==> src/rtl/pi_nib_pkg.sv <==
// rtl/pi_nib_pkg.sv - shared widths and FSM encoding for the Pi nibble receiver
package pi_nib_pkg;

  localparam int NIB_W  = 4;
  localparam int BYTE_W = 8;

  typedef enum logic [1:0] {
    ST_EMPTY = 2'd0,
    ST_HALF  = 2'd1,
    ST_FULL  = 2'd2
  } nib_state_t;

endpackage

==> src/rtl/sync_bit.sv <==
// rtl/sync_bit.sv - single-bit multi-flop synchronizer for an asynchronous Pi line
module sync_bit #(
  parameter int STAGES = 2
) (
  input  logic i_clk,
  input  logic i_d,
  output logic o_q
);

  logic [STAGES-1:0] r_q;

  // No reset: the chain flushes while reset is held, and a reset value would fake an edge.
  always_ff @(posedge i_clk) begin
    r_q <= {r_q[STAGES-2:0], i_d};
  end

  assign o_q = r_q[STAGES-1];

endmodule

==> src/rtl/pi_nib_rx.sv <==
// rtl/pi_nib_rx.sv - Pi nibble/latch receiver driving one-hot shift/latch strobes
// Optional PI_NIB_GLITCH_FILTER_EN: edges need 2 stable synchronized samples.
module pi_nib_rx
  import pi_nib_pkg::*;
#(
  parameter int SYNC_STAGES = 2,
  parameter int NREG        = 4
) (
  input  logic              clk,
  input  logic              reset,
  input  logic              pi_clk,
  input  logic [0:NIB_W-1]  pi_din,
  input  logic              pi_le,
  input  logic [0:1]        pi_sel,
  input  logic              err_clr,
  output logic [0:NREG-1]   sel,
  output logic              le,
  output logic [0:NIB_W-1]  nib,
  output logic [0:BYTE_W-1] byte_cnt,
  output logic              err_frame,
  output logic              err_ovr
);

  logic [7:0]       w_raw;
  logic [7:0]       w_sy;
  logic [1:0]       w_lvl;
  logic [1:0]       w_psel;
  logic [0:NIB_W-1] w_din;

  assign w_raw = {pi_clk, pi_le, pi_sel, pi_din};

  for (genvar gi = 0; gi < 8; gi++) begin : g_sync
    sync_bit #(.STAGES(SYNC_STAGES)) u_sync (
      .i_clk (clk),
      .i_d   (w_raw[gi]),
      .o_q   (w_sy[gi])
    );
  end

  assign w_lvl  = w_sy[7:6];
  assign w_psel = w_sy[5:4];
  assign w_din  = w_sy[3:0];

  logic [1:0] r_prev;
  logic [1:0] w_filt;
  logic [1:0] w_edge;

`ifdef PI_NIB_GLITCH_FILTER_EN
  logic [1:0] r_samp;

  always_ff @(posedge clk) begin
    r_samp <= w_lvl;
  end

  always_comb begin
    w_filt = r_prev;
    for (int i = 0; i < 2; i++) begin
      if (w_lvl[i] == r_samp[i]) w_filt[i] = w_lvl[i];
    end
  end
`else
  assign w_filt = w_lvl;
`endif

  // Reset to 1 so a line held high through reset must fall before it can strobe.
  always_ff @(posedge clk) begin
    if (reset) r_prev <= 2'b11;
    else       r_prev <= w_filt;
  end

  assign w_edge = w_filt & ~r_prev;

  logic             r_pnd_v, r_pnd_le;
  logic [1:0]       r_pnd_sel;
  logic [0:NIB_W-1] r_pnd_nib;
  logic             w_nxt_pv, w_nxt_ple;
  logic [1:0]       w_nxt_psel;
  logic [0:NIB_W-1] w_nxt_pnib;
  logic             w_iss_v, w_iss_le;
  logic [1:0]       w_iss_sel;
  logic [0:NIB_W-1] w_iss_nib;
  logic [0:NREG-1]  w_sel_oh;
  nib_state_t       r_state, w_state_nxt;
  logic             w_set_ovr, w_set_frm;

  always_ff @(posedge clk) begin
    if (reset) r_state <= ST_EMPTY;
    else       r_state <= w_state_nxt;
  end

  always_comb begin
    w_iss_v     = 1'b0;
    w_iss_le    = 1'b0;
    w_iss_sel   = w_psel;
    w_iss_nib   = w_din;
    w_nxt_pv    = 1'b0;
    w_nxt_ple   = r_pnd_le;
    w_nxt_psel  = r_pnd_sel;
    w_nxt_pnib  = r_pnd_nib;
    w_state_nxt = r_state;
    w_set_ovr   = 1'b0;
    w_set_frm   = 1'b0;
    w_sel_oh    = '0;

    // One strobe per cycle, oldest first; the younger event waits one cycle.
    if (r_pnd_v) begin
      w_iss_v   = 1'b1;
      w_iss_le  = r_pnd_le;
      w_iss_sel = r_pnd_sel;
      w_iss_nib = r_pnd_nib;
      if (w_edge[1] || w_edge[0]) begin
        w_nxt_pv   = 1'b1;
        w_nxt_ple  = ~w_edge[1];
        w_nxt_psel = w_psel;
        w_nxt_pnib = w_din;
      end
    end else if (w_edge[1]) begin
      w_iss_v = 1'b1;
      if (w_edge[0]) begin
        w_nxt_pv   = 1'b1;
        w_nxt_ple  = 1'b1;
        w_nxt_psel = w_psel;
        w_nxt_pnib = w_din;
      end
    end else if (w_edge[0]) begin
      w_iss_v  = 1'b1;
      w_iss_le = 1'b1;
    end

    if (w_iss_v) begin
      if (w_iss_le) begin
        w_state_nxt = ST_EMPTY;
        w_set_frm   = (r_state != ST_FULL);
      end else begin
        case (r_state)
          ST_EMPTY: w_state_nxt = ST_HALF;
          ST_HALF:  w_state_nxt = ST_FULL;
          default: begin
            w_state_nxt = ST_FULL;
            w_set_ovr   = 1'b1;
          end
        endcase
      end
      for (int i = 0; i < NREG; i++) begin
        if (int'(w_iss_sel) == i) w_sel_oh[i] = 1'b1;
      end
    end
  end

  always_ff @(posedge clk) begin
    if (reset) begin
      r_pnd_v   <= 1'b0;
      r_pnd_le  <= 1'b0;
      r_pnd_sel <= '0;
      r_pnd_nib <= '0;
      sel       <= '0;
      le        <= 1'b0;
      nib       <= '0;
      byte_cnt  <= '0;
      err_frame <= 1'b0;
      err_ovr   <= 1'b0;
    end else begin
      r_pnd_v   <= w_nxt_pv;
      r_pnd_le  <= w_nxt_ple;
      r_pnd_sel <= w_nxt_psel;
      r_pnd_nib <= w_nxt_pnib;
      sel       <= w_sel_oh;
      le        <= w_iss_v & w_iss_le & (|w_sel_oh);
      if (w_iss_v && !w_iss_le) nib <= w_iss_nib;
      if (w_iss_v && w_iss_le) byte_cnt <= byte_cnt + BYTE_W'(1);
      err_frame <= w_set_frm | (err_frame & ~err_clr);
      err_ovr   <= w_set_ovr | (err_ovr & ~err_clr);
    end
  end

endmodule

==> config.mk <==
export PLATFORM = ihp-sg13g2
export DESIGN_NAME = pi_nib_rx
export DESIGN_NICKNAME = d
export VERILOG_FILES = /design/src/rtl/pi_nib_pkg.sv /design/src/rtl/sync_bit.sv /design/src/rtl/pi_nib_rx.sv
export SDC_FILE = /design/constraint.sdc
export NUM_CORES = 1
export LEC_CHECK = 0
export BUFFER_PORTS_ARGS = -buffer_cell sg13g2_buf_2
export CORE_MARGIN = 20
export CORE_UTILIZATION = 45
export CTS_BUF_LIST = sg13g2_buf_16
export DETAILED_ROUTE_END_ITERATION = 10
export PLACE_DENSITY = 0.7
export SYNTH_ARGS = -nofsm -noshare
export SYNTH_HDL_FRONTEND = slang
export SYNTH_HIERARCHICAL = 1
export SYNTH_SLANG_ARGS = --single-unit
==> constraint.sdc <==
create_clock -name clk -period 0.99 [get_ports clk]
set_input_delay 0.1485 -clock clk [delete_from_list [all_inputs] [get_ports clk]]
set_output_delay 0.1485 -clock clk [all_outputs]
set_load 0.05 [all_outputs]
After elaboration in Yosys (flattened, before gate mapping). Cells that the tools add are included.

Flip-flop bits (word level): 47. Input bits: 11. Logic and storage cells: 82.

Add/subtract/negate cells: 1. Eq/ne operators: 6. Multiplexer cells: 34. Bitwise operators: 10. Reductions and logical operators: 11.

Operator list (count): 4-bit two-way mux (6); 1-bit two-way mux (21); 2-bit two-way mux (7); 8-bit by 1-bit adder with 8-bit output (second input constant) (1); 1-bit AND (4); 2-bit by 1-bit == test with 1-bit output (second input constant) (2); 2-bit == test (second input constant) (2); 2-bit zero test (2); 2-bit nonzero test (2); 4-bit OR reduction (1); 3-bit AND reduction (1); 2-bit AND (1); 1-bit logical AND (2); 2-bit by 1-bit inequality test with 1-bit output (second input constant) (1); 2-bit inequality test (second input constant) (1); 1-bit NOT (2); 2-bit NOT (1); 1-bit OR (2); 2-bit OR reduction (1); 1-bit zero test (1); 1-bit logical OR (1).

Depth between registers and ports, before layout. Gate-level depths: netlist of the first run.

Depth after elaboration: 8. Gate-level depth with buffers: 5. Gate-level depth less buffers: 4.

Hierarchy. The synthesis of the first run kept the hierarchy.

By module, submodules not included: pi_nib_rx (instances 1, cells an instance 160, area each 2741.5 sq um, seq. area each 1518.7 sq um); sync_bit (instances 8, cells an instance 3, area each 105.2 sq um, seq. area each 98.0 sq um).

Worst setup path before layout of the first run. Ideal clock, no wire load.

Path kind: flip-flop to flip-flop. Start: reg byte_cnt[6] (netlist name). End: reg byte_cnt[4] (netlist name). Arrival time: 964 ps. Slack: -96 ps. Cell stages (with the launch flop): 5. Clock period less this slack: 1086 ps. Cells stage by stage: dfrbpq_1 > and2_1 > nand4_1 > a21oi_1 > mux2_1.

Word-level cells in the longest chain between the ends: 1.

RTL lines: from (decl) (line pi_nib_rx.sv:19) `output logic [0:BYTE_W-1] byte_cnt,`; from (signal assigned) (line pi_nib_rx.sv:170) `if (w_iss_v && w_iss_le) byte_cnt <= byte_cnt + BYTE_W'(1);`; 8-bit by 1-bit adder with 8-bit output (line pi_nib_rx.sv:170).

No other way between the ends. A chain may end at the register's enable or synchronous reset.

Worst setup path in the final report of the first run.
Start: reg r_pnd_le. End: reg byte_cnt[2] (netlist name).

Word-level cells in the longest chain between the ends: 2.

RTL lines: from (decl) (line pi_nib_rx.sv:73) `logic r_pnd_v, r_pnd_le;`; from (signal assigned) (line pi_nib_rx.sv:164) `r_pnd_le <= w_nxt_ple;`; 1-bit two-way mux (line pi_nib_rx.sv:106) `if (r_pnd_v) begin`; 1-bit logical AND (line pi_nib_rx.sv:170).

No other way between the ends.

==> run_results.csv, run 1 <==
group,metric,value,unit
sta,worst_slack,0.04718,ns
route,num_vias,1446,
worst_setup_path,r2r-start,"r_pnd_le",
worst_setup_path,end_kind,"flip-flop",
sta,timing.final.max_slew_violations,0,
min_path,min_delay_path_depth,1,
synthesis,netlist.area_leader.share,64.25,%
clock_network,numClockSinks,47,
power_and_ir_drop,pwr_density_cell,994.1,nW/um^2
cells_and_area,antenna_cells,0,
clock_network,clockBufferDepth,2,
worst_setup_path,crit_path_start_kind,"flip-flop",
cells_and_area,final_common_cell,"tiehi",
worst_setup_path,path_max_fanout,5,
clock_network,cts_root_buf,"buf_16",
sta,min_period_over_period,95.23,%
power_and_ir_drop,total_power,4.699,mW
cells_and_area,syn_to_final_growth,31.90,%
min_path,hold_start,"pi_clk",
synthesis,syn_inst,184,
run_status,outcome,"complete, no violations",
die,rows,22,
clock_network,cts_hold_buf,0,
min_path,hold_path.class,"in -> reg",
synthesis,synth.distinct_cells,26,
power_and_ir_drop,leakage,192.4,nW
clock_network,worstSkewPairLatency,0.16,ns
placed_design,hpwlAfterDp,3.749,mm
route,firstDrtPassIters,4,
clock_network,clkTransAtPathRegs,0.02,ns
cells_and_area,nets,288,
die,fp.dieArea,16700,um^2
synthesis,avgSynthCellArea,19.48,um^2
global_routing,grt_pass1_vias,1432,
sta,setup_tns,0,ns
die,tap_cells,0,
placed_design,port_buffers,29,
sta,worst_pin_slew,0.2982,ns
cells_and_area,final_cell_mix,"tiehi, dfrbpq_1, buf_2",
sta,drv_fanout,0,
clock_network,htreeDepth,3,
synthesis,synth_top_cell_by_area,"dfrbpq_1",
synthesis,synth_seq_cells,47,
synthesis,synth_area_leaders,"dfrbpq_1, a21oi_1, nor2_1, and2_1, mux2_1",
synthesis,yosys_warnings,11,
route,routed_wirelength,5.285,mm
worst_setup_path,r2r_slack,0.05,ns
route,avgViaCountPerCell,5.128,
die,core_area,7385,um^2
route,remaining_drc_errors,0,
global_routing,antenna_found_initial,0,
worst_setup_path,critPathKind,"reg -> reg",
die,io_pins,30,
placed_design,pre_cts_ws,-0.04285,ns
job,cap_violations,0,
worst_setup_path,crit_path_start,"r_pnd_le",
route,drt_iter0_markers,85,
min_path,min_to,"g_sync[7].u_sync/r_q[0]",
route,avgRoutedWirePerCell,18.74,um
sta,post-route-min-period,0.9428,ns
global_routing,grt_pass1_wl,8.172,mm
sta,relSlewSlack,88.11,%
synthesis,synth_area,3583,um^2
clock_network,cts_buffers,9,
power_and_ir_drop,ir_worst_vdd,8.835,mV
sta,final.setup_skew,0.003053,ns
worst_setup_path,worstPathArrival,0.98,ns
sta,finalHoldViolCount,0,
cells_and_area,drive_above_1_share,20.92,%
worst_setup_path,r2r_end,"byte_cnt[2]",
route,ant_nets,0,
clock_network,cts_tree,"done",
global_routing,grt_overflow_total,0,
worst_setup_path,r2r_cells,3,
die,start_util,48.53,%
global_routing,grt_max_degree,9,
global_routing,grt_use_total,4.582,%
die,die_w,129.2,um
sta,fmax,1061,MHz
synthesis,seq_area_frac_synth,64.25,%
worst_setup_path,required,1.03,ns
die,die_h,129.2,um
sta,final-setup-viol-count,0,
placed_design,routabilityCongestion,0.4732,
[cell usage after synthesis]
master,n
nor2b_1,6
a21oi_1,21
nand3_1,10
mux2_1,5
nor2b_2,1
nor3_1,6
inv_1,6
nand4_1,3
a21oi_2,1
o21ai_1,9
buf_1,5
and4_2,1
nor2_1,15
tiehi,9
nand3b_1,2
nand2b_1,3
a21o_1,4
and4_1,3
nor4_1,4
and2_1,11
nand2b_2,1
nand2_1,5
buf_2,2
dfrbpq_1,47
or2_1,2
a22oi_1,2
[sequential cells by signal (all words and copies together) (netlist names)]
| signal | count |
|---|---|
| r_pnd_le | 1 |
| le | 1 |
| r_pnd_sel | 2 |
| r_prev | 2 |
| err_frame | 1 |
| nib | 4 |
| r_pnd_nib | 4 |
| g_sync.u_sync/r_q | 16 |
| r_pnd_v | 1 |
| byte_cnt | 8 |
| r_state | 2 |
| sel | 4 |
| err_ovr | 1 |
[worst max-delay path, cell delays in order (launching register included)]
cell and delay (ns):
dfrbpq_1 0.21, nand3_1 0.29, a21oi_2 0.14, mux2_1 0.18
[metrics by stage]
stage          util (%)  hold WS (ns)  area, um^2  cells
4_1_cts           63.34       0.05994        4678    279
6_report          64.00       0.07471        4727    282
3_5_place_dp      56.71        0.1842        4188    259
2_1_floorplan         -        0.1807        3868    222
5_1_grt           64.00       0.06004        4727    282
3_3_place_gp      56.71        0.1837        4188    259
[where the power goes]
group	internal (mW)	switching [mW]	total, mW
Clock	1.34	0.577	1.92
Sequential	2.61	0.0176	2.63
Combinational	0.0518	0.0967	0.149
[final cells by class]
cell class / instances / area [um^2]
Sequential cell: 47 / 2315
Tie cell: 47 / 341.1
Multi-Input combinational cell: 115 / 1154
Timing Repair Buffer: 51 / 435.5
Fill cell: 377 / 2658
Inverter: 6 / 34.47
Clock inverter: 7 / 38.10
Clock buffer: 9 / 408.2
[worst max path at each step]
stage               depth (start not counted)          end
floorplan                                   4  byte_cnt[4]
global placement                            4  byte_cnt[1]
detailed placement                          4  byte_cnt[2]
CTS                                         4       sel[0]
global route                                5  byte_cnt[2]
finish                                      3  byte_cnt[2]
[kinds of logic after synthesis]
group                  after synthesis  synth area share, %
AND/OR/NAND/NOR                     73                18.94
flip-flops                          47                64.25
AO/OA/AOI/OAI                       37                10.02
buffers and inverters               13                2.430
other                                9                1.823
multiplexers                         5                2.532
[what timing repair did]
item | CTS | global route
cloned | 0 | 0
pin swaps | 3 | 3
setup buffers | 4 | 3
resized for setup | 2 | 7
setup endpoints to repair | 11 | 16
[per-layer routing]
layer   vias up  wire length (um)  global-route usage (%)
Metal1      810                 -                       -
Metal2      613              2936                   11.75
Metal3       23              2254                   7.118
Metal4        0                94                       0
Metal5        -                 0                       0
Power figures use the tool's default switching activity.
==> run 2: changes to the inputs <==
--- a/config.mk
+++ b/config.mk
@@ -5,12 +5,14 @@
 export SDC_FILE = /design/constraint.sdc
 export NUM_CORES = 1
 export LEC_CHECK = 0
+export ABC_AREA = 1
 export BUFFER_PORTS_ARGS = -buffer_cell sg13g2_buf_2
 export CORE_MARGIN = 20
 export CORE_UTILIZATION = 45
 export CTS_BUF_LIST = sg13g2_buf_16
 export DETAILED_ROUTE_END_ITERATION = 10
 export PLACE_DENSITY = 0.7
+export SETUP_SLACK_MARGIN = 0.3
 export SYNTH_ARGS = -nofsm -noshare
 export SYNTH_HDL_FRONTEND = slang
 export SYNTH_HIERARCHICAL = 1
==> run 2 against run 1 <==
Compared with the run above: fmax down 0.46%; clock power is essentially flat; sequential power hardly changed; die area shrank 3.5%; synthesized cell count is 2.2% higher; sequential share of layout area shrank 1.4 points; total power rose by 0.31%; clock skew decreased by 0.00089 ns; area after synthesis down 5.0%; wire length fell by 2.5%; largest cell class unchanged; largest power group unchanged.
==> run_results.csv, run 2 <==
group,metric,value,unit
run_status,outcome,"complete, no violations",
synthesis,synth_comb_area_leader,"simple AND/OR/NAND/NOR gates",
worst_setup_path,crit_path_start_kind,"flip-flop",
clock_network,htreeDepth,3,
global_routing,grt_overflow_total,0,
power_and_ir_drop,intPower,4.015,mW
job,cap_violations,0,
sta,fmax,1056,MHz
synthesis,yosysMostFrequentCell,"dfrbpq_1",
min_path,hold_path.class,"in -> reg",
synthesis,avgSynthCellArea,18.11,um^2
die,core_area,7185,um^2
global_routing,grt_max_degree,9,
die,rows,22,
sta,worst_slack,0.04286,ns
synthesis,syn_inst,188,
min_path,min_to,"g_sync[7].u_sync/r_q[0]",
die,fp.dieArea,16120,um^2
synthesis,synth_seq_cells,47,
global_routing,grt_pass1_wl,8.020,mm
min_path,min_delay_path_depth,1,
worst_setup_path,crit_path_start,"g_sync[7].u_sync/r_q[1]",
cells_and_area,fill_cells,329,
worst_setup_path,crit_chain,"inv_2, nor2_2, nor2_2, nor2b_2, nor2b_2, buf_2, nand2_2, inv_2, nand2_2, a21oi_1",
clock_network,clockBufferDepth,2,
synthesis,seq_area_frac_synth,67.64,%
sta,min_period_over_period,95.67,%
route,wl_metal4,88,um
synthesis,synth.distinct_cells,17,
synthesis,synth_compound_area_share,9.914,%
synthesis,synth_area,3404,um^2
worst_setup_path,required,1.02,ns
synthesis,yosys_warnings,11,
power_and_ir_drop,leakage,182.9,nW
power_and_ir_drop,p_sw,0.6981,mW
power_and_ir_drop,clkPwrFrac,40.5,%
power_and_ir_drop,p_comb_share,3.7,%
die,die_w,127.0,um
clock_network,cts_buffers,9,
route,avgRoutedWirePerCell,17.00,um
route,avgViaCountPerCell,4.568,
placed_design,port_buffers,29,
sta,timing.final.max_slew_violations,0,
route,firstDrtPassIters,4,
global_routing,grt_use_total,4.727,%
worst_setup_path,r2r_cells,10,
cells_and_area,drive_above_1_share,30.03,%
power_and_ir_drop,switching_share,14.81,%
cells_and_area,seqCellArea,2315,um^2
worst_setup_path,end_kind,"flip-flop",
sta,relSlewSlack,90.62,%
worst_setup_path,r2r_end,"byte_cnt[3]",
clock_network,clkTransAtPathRegs,0.02,ns
clock_network,cts_tree,"done",
route,routed_wirelength,5.151,mm
synthesis,synthMuxAreaShare,0,%
cells_and_area,largest_registers,"g_sync.u_sync/r_q x16, byte_cnt x8",
cells_and_area,antenna_cells,0,
placed_design,pre_cts_ws,0.01763,ns
synthesis,synthFlopType,"dfrbpq_1",
power_and_ir_drop,seq_power_share,55.8,%
synthesis,netlist.area_leader.share,67.64,%
synthesis,synthTopCellsByCount,"dfrbpq_1, nand2_1, inv_1, a21oi_1, o21ai_1",
die,tap_cells,0,
synthesis,synth_top_cell_by_area,"dfrbpq_1",
route,num_vias,1384,
cells_and_area,final_cell_mix,"tiehi, dfrbpq_1, buf_2",
sta,rsz0062_at_grt,"yes",
cells_and_area,final_area,4866,um^2
cells_and_area,nets,309,
route,route.layer.metal2.wl,2.965,mm
sta,final-setup-viol-count,0,
placed_design,dpl_cell_area,4012,um^2
clock_network,numClockSinks,47,
route,drt_iter0_markers,45,
synthesis,synth_xor_xnor_area_share,0,%
route,ant_nets,0,
worst_setup_path,slowest_stage,"dfrbpq_1",
cells_and_area,largest_reg_flops,16,
placed_design,hpwlAfterDp,3.418,mm
sta,finalHoldViolCount,0,
cells_and_area,multi_input_area,970.7,um^2
worst_setup_path,r2r_slack,0.04,ns
route,remaining_drc_errors,0,
synthesis,synth_area_leaders,"dfrbpq_1, nand2_1, a21oi_1, o21ai_1, inv_1",
die,start_util,47.37,%
sta,final.setup_skew,0.002158,ns
sta,post-route-min-period,0.9471,ns
global_routing,grt_pass1_vias,1369,
clock_network,worstSkewPairLatency,0.16,ns
worst_setup_path,r2r-start,"g_sync[7].u_sync/r_q[1]",
cells_and_area,largest-register,"g_sync.u_sync/r_q",
worst_setup_path,path_max_fanout,6,
cells_and_area,syn_to_final_growth,42.96,%
worst_setup_path,critPathKind,"reg -> reg",
power_and_ir_drop,ir_worst_vdd,7.252,mV
sta,worst_pin_slew,0.2352,ns
die,die_h,127.0,um
route,wl_metal3,2.096,mm
sta,drv_fanout,0,
die,io_pins,30,
worst_setup_path,worstPathArrival,0.98,ns
synthesis,synthSimpleGateAreaFrac,15.03,%
power_and_ir_drop,pwr_density_cell,968.6,nW/um^2
clock_network,cts_root_buf,"buf_16",
global_routing,antenna_found_initial,0,
placed_design,routabilityCongestion,0.4860,
worst_setup_path,cpPeakStageDelay,0.17,ns
cells_and_area,final_common_cell,"tiehi",
min_path,hold_start,"pi_clk",
-- run 2: cell count changes in the layout (fill, tap and decap cells not counted), moves of 6 or more --
cell,delta
nand3_1,-6
nand2_1,+15
nand2_2,+7
inv_1,+16
o21ai_1,+9
nor2_2,+9
nor3_2,+6
and2_1,-11
nor2_1,-10
buf_1,+9
-- run 2: critical path, delay by kind of cell (launching register included) --
kind | cells | cell delay, ns
simple gates | 6 | 0.41
flops | 1 | 0.17
compound gates | 1 | 0.07
buf+inv | 3 | 0.18
-- run 2: cells by family after synthesis --
group | Yosys count
AND/OR/NAND/NOR | 63
flip-flops | 47
AO/OA/AOI/OAI | 37
buffers and inverters | 32
other | 9
-- run 2: power by group through the flow --
stage | clock, mW | combinational, mW | sequential (mW)
after CTS | 1.95 | 0.162 | 2.63
after floorplan | 0 | 0.0737 | 2.67
after global placement | 0 | 0.141 | 2.65
after detailed placement | 0 | 0.142 | 2.65
after global routing | 2.02 | 0.192 | 2.63
final | 1.91 | 0.173 | 2.63
-- run 2: how the worst max path moves through the flow --
| stage | end | slack (ns) | cells after the start |
|---|---|---|---|
| floorplan | byte_cnt[1] | 0.12 | 6 |
| global placement | byte_cnt[1] | 0.07 | 6 |
| detailed placement | byte_cnt[1] | 0.02 | 6 |
| CTS | byte_cnt[4] | 0.07 | 9 |
| global route | byte_cnt[4] | -0.05 | 11 |
| finish | byte_cnt[3] | 0.04 | 10 |
-- run 2: per-stage QoR --
stage / utilization [%] / cells / power (mW) / hold WS (ns) / TNS [ns]
finish: 67.73 / 303 / 4.713 / 0.07502 / 0
global placement: 55.83 / 258 / 2.787 / 0.1841 / 0
global route: 67.73 / 303 / 4.846 / 0.05592 / -0.2390
CTS: 66.19 / 298 / 4.738 / 0.05921 / 0
detailed placement: 55.83 / 258 / 2.790 / 0.1845 / 0
floorplan: - / 226 / 2.746 / 0.1807 / 0
-- run 2: per-layer routing --
metal / part of all wire, % / GRT usage [%] / up-vias
Metal5: 0 / 0 / -
Metal4: 1.7 / 0 / 0
Metal3: 41 / 6.933 / 26
Metal2: 58 / 12.73 / 557
Metal1: - / - / 801
-- run 2: layout make-up --
class	instances	area share, %
tie cells	47	7.010
multi-input cells	100	19.95
repair buffers	65	12.83
inverters	28	3.468
flip-flops and latches	47	47.58
clock buffers	9	8.389
clock inverters	7	0.7830
-- run 2: repair_timing --
action | 4_1_cts | 5_1_grt
pin swaps | 8 | 6
gates resized for setup | 27 | 15
endpoints found under the hold margin | 0 | 0
endpoints found under the setup margin | 29 | 34
cloned | 0 | 0
hold buffers | 0 | 0
setup buffers | 24 | 5
==> run 3: changes to the inputs <==
==> constraint.sdc (replaced) <==
create_clock -name clk -period 0.99 [get_ports clk]
set_input_delay 0.1485 -clock clk [delete_from_list [all_inputs] [get_ports clk]]
set_output_delay 0.1485 -clock clk [all_outputs]
set_load 0.02 [all_outputs]
==> run 3 against run 2 <==
Compared with the run above: utilization is 0.18 points higher; global-route usage is 0.20 points lower; non-clock buffer count is 3 higher; critical path type unchanged; largest cell class unchanged.
==> run_results.csv, run 3 (synthesis results as in run 2) <==
group,metric,value,unit
run_status,outcome,"complete, no violations",
min_path,min_to,"g_sync[0].u_sync/r_q[0]",
worst_setup_path,crit_path_start_kind,"flip-flop",
power_and_ir_drop,ir_worst_vdd,5.859,mV
sta,rsz0062_at_grt,"yes",
sta,final-setup-viol-count,0,
global_routing,grt_max_degree,9,
route,firstDrtPassIters,3,
route,routed_wirelength,5.171,mm
worst_setup_path,crit_chain,"nand2b_1, nand2_1, nor2b_2, buf_1, inv_2, nor2_2, nor2_2, nor3_2",
min_path,min_delay_path_depth,1,
cells_and_area,final_cell_mix,"tiehi, dfrbpq_1, buf_2",
sta,final.setup_skew,0.002970,ns
route,ant_nets,0,
route,route.layer.metal2.wl,3.111,mm
die,tap_cells,0,
min_path,hold_path.class,"in -> reg",
cells_and_area,final_common_cell,"tiehi",
worst_setup_path,r2r_end,"byte_cnt[5]",
global_routing,grt_pass1_wl,7.876,mm
sta,fmax,1047,MHz
clock_network,clkTransAtPathRegs,0.02,ns
cells_and_area,largest-register,"g_sync.u_sync/r_q",
die,core_area,7185,um^2
placed_design,pre_cts_ws,0.02659,ns
worst_setup_path,critPathKind,"reg -> reg",
die,fp.dieArea,16120,um^2
sta,worst_pin_slew,0.1955,ns
die,io_pins,30,
cells_and_area,nets,312,
worst_setup_path,r2r_slack,0.03,ns
global_routing,grt_overflow_total,0,
sta,finalHoldViolCount,0,
cells_and_area,syn_to_final_growth,43.34,%
route,remaining_drc_errors,0,
route,avgViaCountPerCell,4.546,
route,wl_metal4,48,um
worst_setup_path,end_kind,"flip-flop",
clock_network,numClockSinks,47,
sta,min_period_over_period,96.51,%
power_and_ir_drop,pwr_density_cell,964.4,nW/um^2
global_routing,grt_use_total,4.523,%
route,avgRoutedWirePerCell,16.90,um
global_routing,grt_pass1_vias,1364,
worst_setup_path,r2r-start,"g_sync[6].u_sync/r_q[1]",
die,start_util,47.37,%
placed_design,port_buffers,29,
placed_design,routabilityCongestion,0.4734,
sta,worst_slack,0.03451,ns
placed_design,hpwlAfterDp,3.264,mm
clock_network,clockBufferDepth,2,
die,rows,22,
cells_and_area,final_util,67.90,%
cells_and_area,seqCellArea,2313,um^2
clock_network,cts_tree,"done",
min_path,hold_start,"pi_din[3]",
sta,setup_tns,0,ns
sta,hold_ws,0.07599,ns
sta,relSlewSlack,92.21,%
clock_network,cts_buffers,9,
sta,drv_fanout,0,
sta,post-route-min-period,0.9555,ns
clock_network,htreeDepth,3,
worst_setup_path,worstPathArrival,0.99,ns
worst_setup_path,cpPeakStageDelay,0.19,ns
sta,timing.final.max_slew_violations,0,
worst_setup_path,r2r_cells,8,
route,drt_iter0_markers,33,
cells_and_area,largest_reg_flops,16,
worst_setup_path,path_max_fanout,4,
cells_and_area,finalNonFillerCells,306,
cells_and_area,drive_above_1_share,30.07,%
die,die_h,127.0,um
worst_setup_path,slowest_stage,"dfrbpq_1",
power_and_ir_drop,leakage,178.5,nW
worst_setup_path,cpMostUsedCell,"nor2_2",
job,cap_violations,0,
worst_setup_path,required,1.03,ns
cells_and_area,fill_cells,341,
cells_and_area,antenna_cells,0,
route,wl_metal3,2.012,mm
clock_network,cts_hold_buf,0,
route,num_vias,1391,
global_routing,antenna_found_initial,0,
cells_and_area,multi_input_area,970.7,um^2
die,die_w,127.0,um
placed_design,placed_cells,258,
clock_network,cts_root_buf,"buf_16",
cells_and_area,largest_registers,"g_sync.u_sync/r_q x16, byte_cnt x8",
clock_network,worstSkewPairLatency,0.16,ns
## run 3: changes by cell type in the layout (fill, tap and decap cells not counted), moves of 2 or more
cell     change
buf_2        +3
nor2_1       +3
nor2_2       -3
a21oi_1      -2
a21oi_2      +2
buf_1        +2
buf_4        -2
nand2_1      -2
nand2_2      +2
## run 3: area by class of cell
| type | count | area share (%) |
|---|---|---|
| Sequential cell | 47 | 47.42 |
| Multi-Input combinational cell | 100 | 19.90 |
| Timing Repair Buffer | 68 | 13.05 |
| Clock buffer | 9 | 8.367 |
| Tie cell | 47 | 6.991 |
| Inverter | 28 | 3.496 |
| Clock inverter | 7 | 0.7810 |
## run 3: worst max-delay path by stage
stage / startpoint / to / slack, ns / cells past startpoint
after floorplan: r_pnd_v / byte_cnt[1] / 0.13 / 6
after global placement: r_pnd_v / byte_cnt[1] / 0.08 / 6
after detailed placement: g_sync[7].u_sync/r_q[1] / byte_cnt[1] / 0.03 / 8
after CTS: g_sync[7].u_sync/r_q[1] / byte_cnt[3] / 0.09 / 10
after global routing: g_sync[7].u_sync/r_q[1] / byte_cnt[5] / -0.02 / 10
final: g_sync[6].u_sync/r_q[1] / byte_cnt[5] / 0.03 / 8
## run 3: per-layer routing
layer	share of wire, %	global-route usage [%]
Metal2	60	12.55
Metal3	39	6.353
Metal4	0.93	0
Metal5	0	0
## run 3: what timing repair did
| item | CTS | global route |
|---|---|---|
| gates resized for setup | 23 | 14 |
| setup buffers | 22 | 10 |
| setup endpoints to repair | 27 | 29 |
| pin swaps | 11 | 4 |
| cloned | 0 | 0 |
## run 3: where the power goes
group	switching, mW	internal [mW]
sequential	0.0152	2.61
clock	0.567	1.34
combinational	0.0995	0.0680
total	0.681	4.02
## run 3: worst max-delay path, delay by kind of cell (launching register included)
kind | cells | cell delay [ns]
and+or+nand+nor | 6 | 0.49
DFF | 1 | 0.19
buffers and inverters | 2 | 0.17
## run 3: stage by stage
stage / power, mW / instance area [um^2]
2_1_floorplan: 2.727 / 3710
3_3_place_gp: 2.768 / 4008
3_5_place_dp: 2.770 / 4008
4_1_cts: 4.717 / 4739
5_1_grt: 4.824 / 4879
6_report: 4.705 / 4879
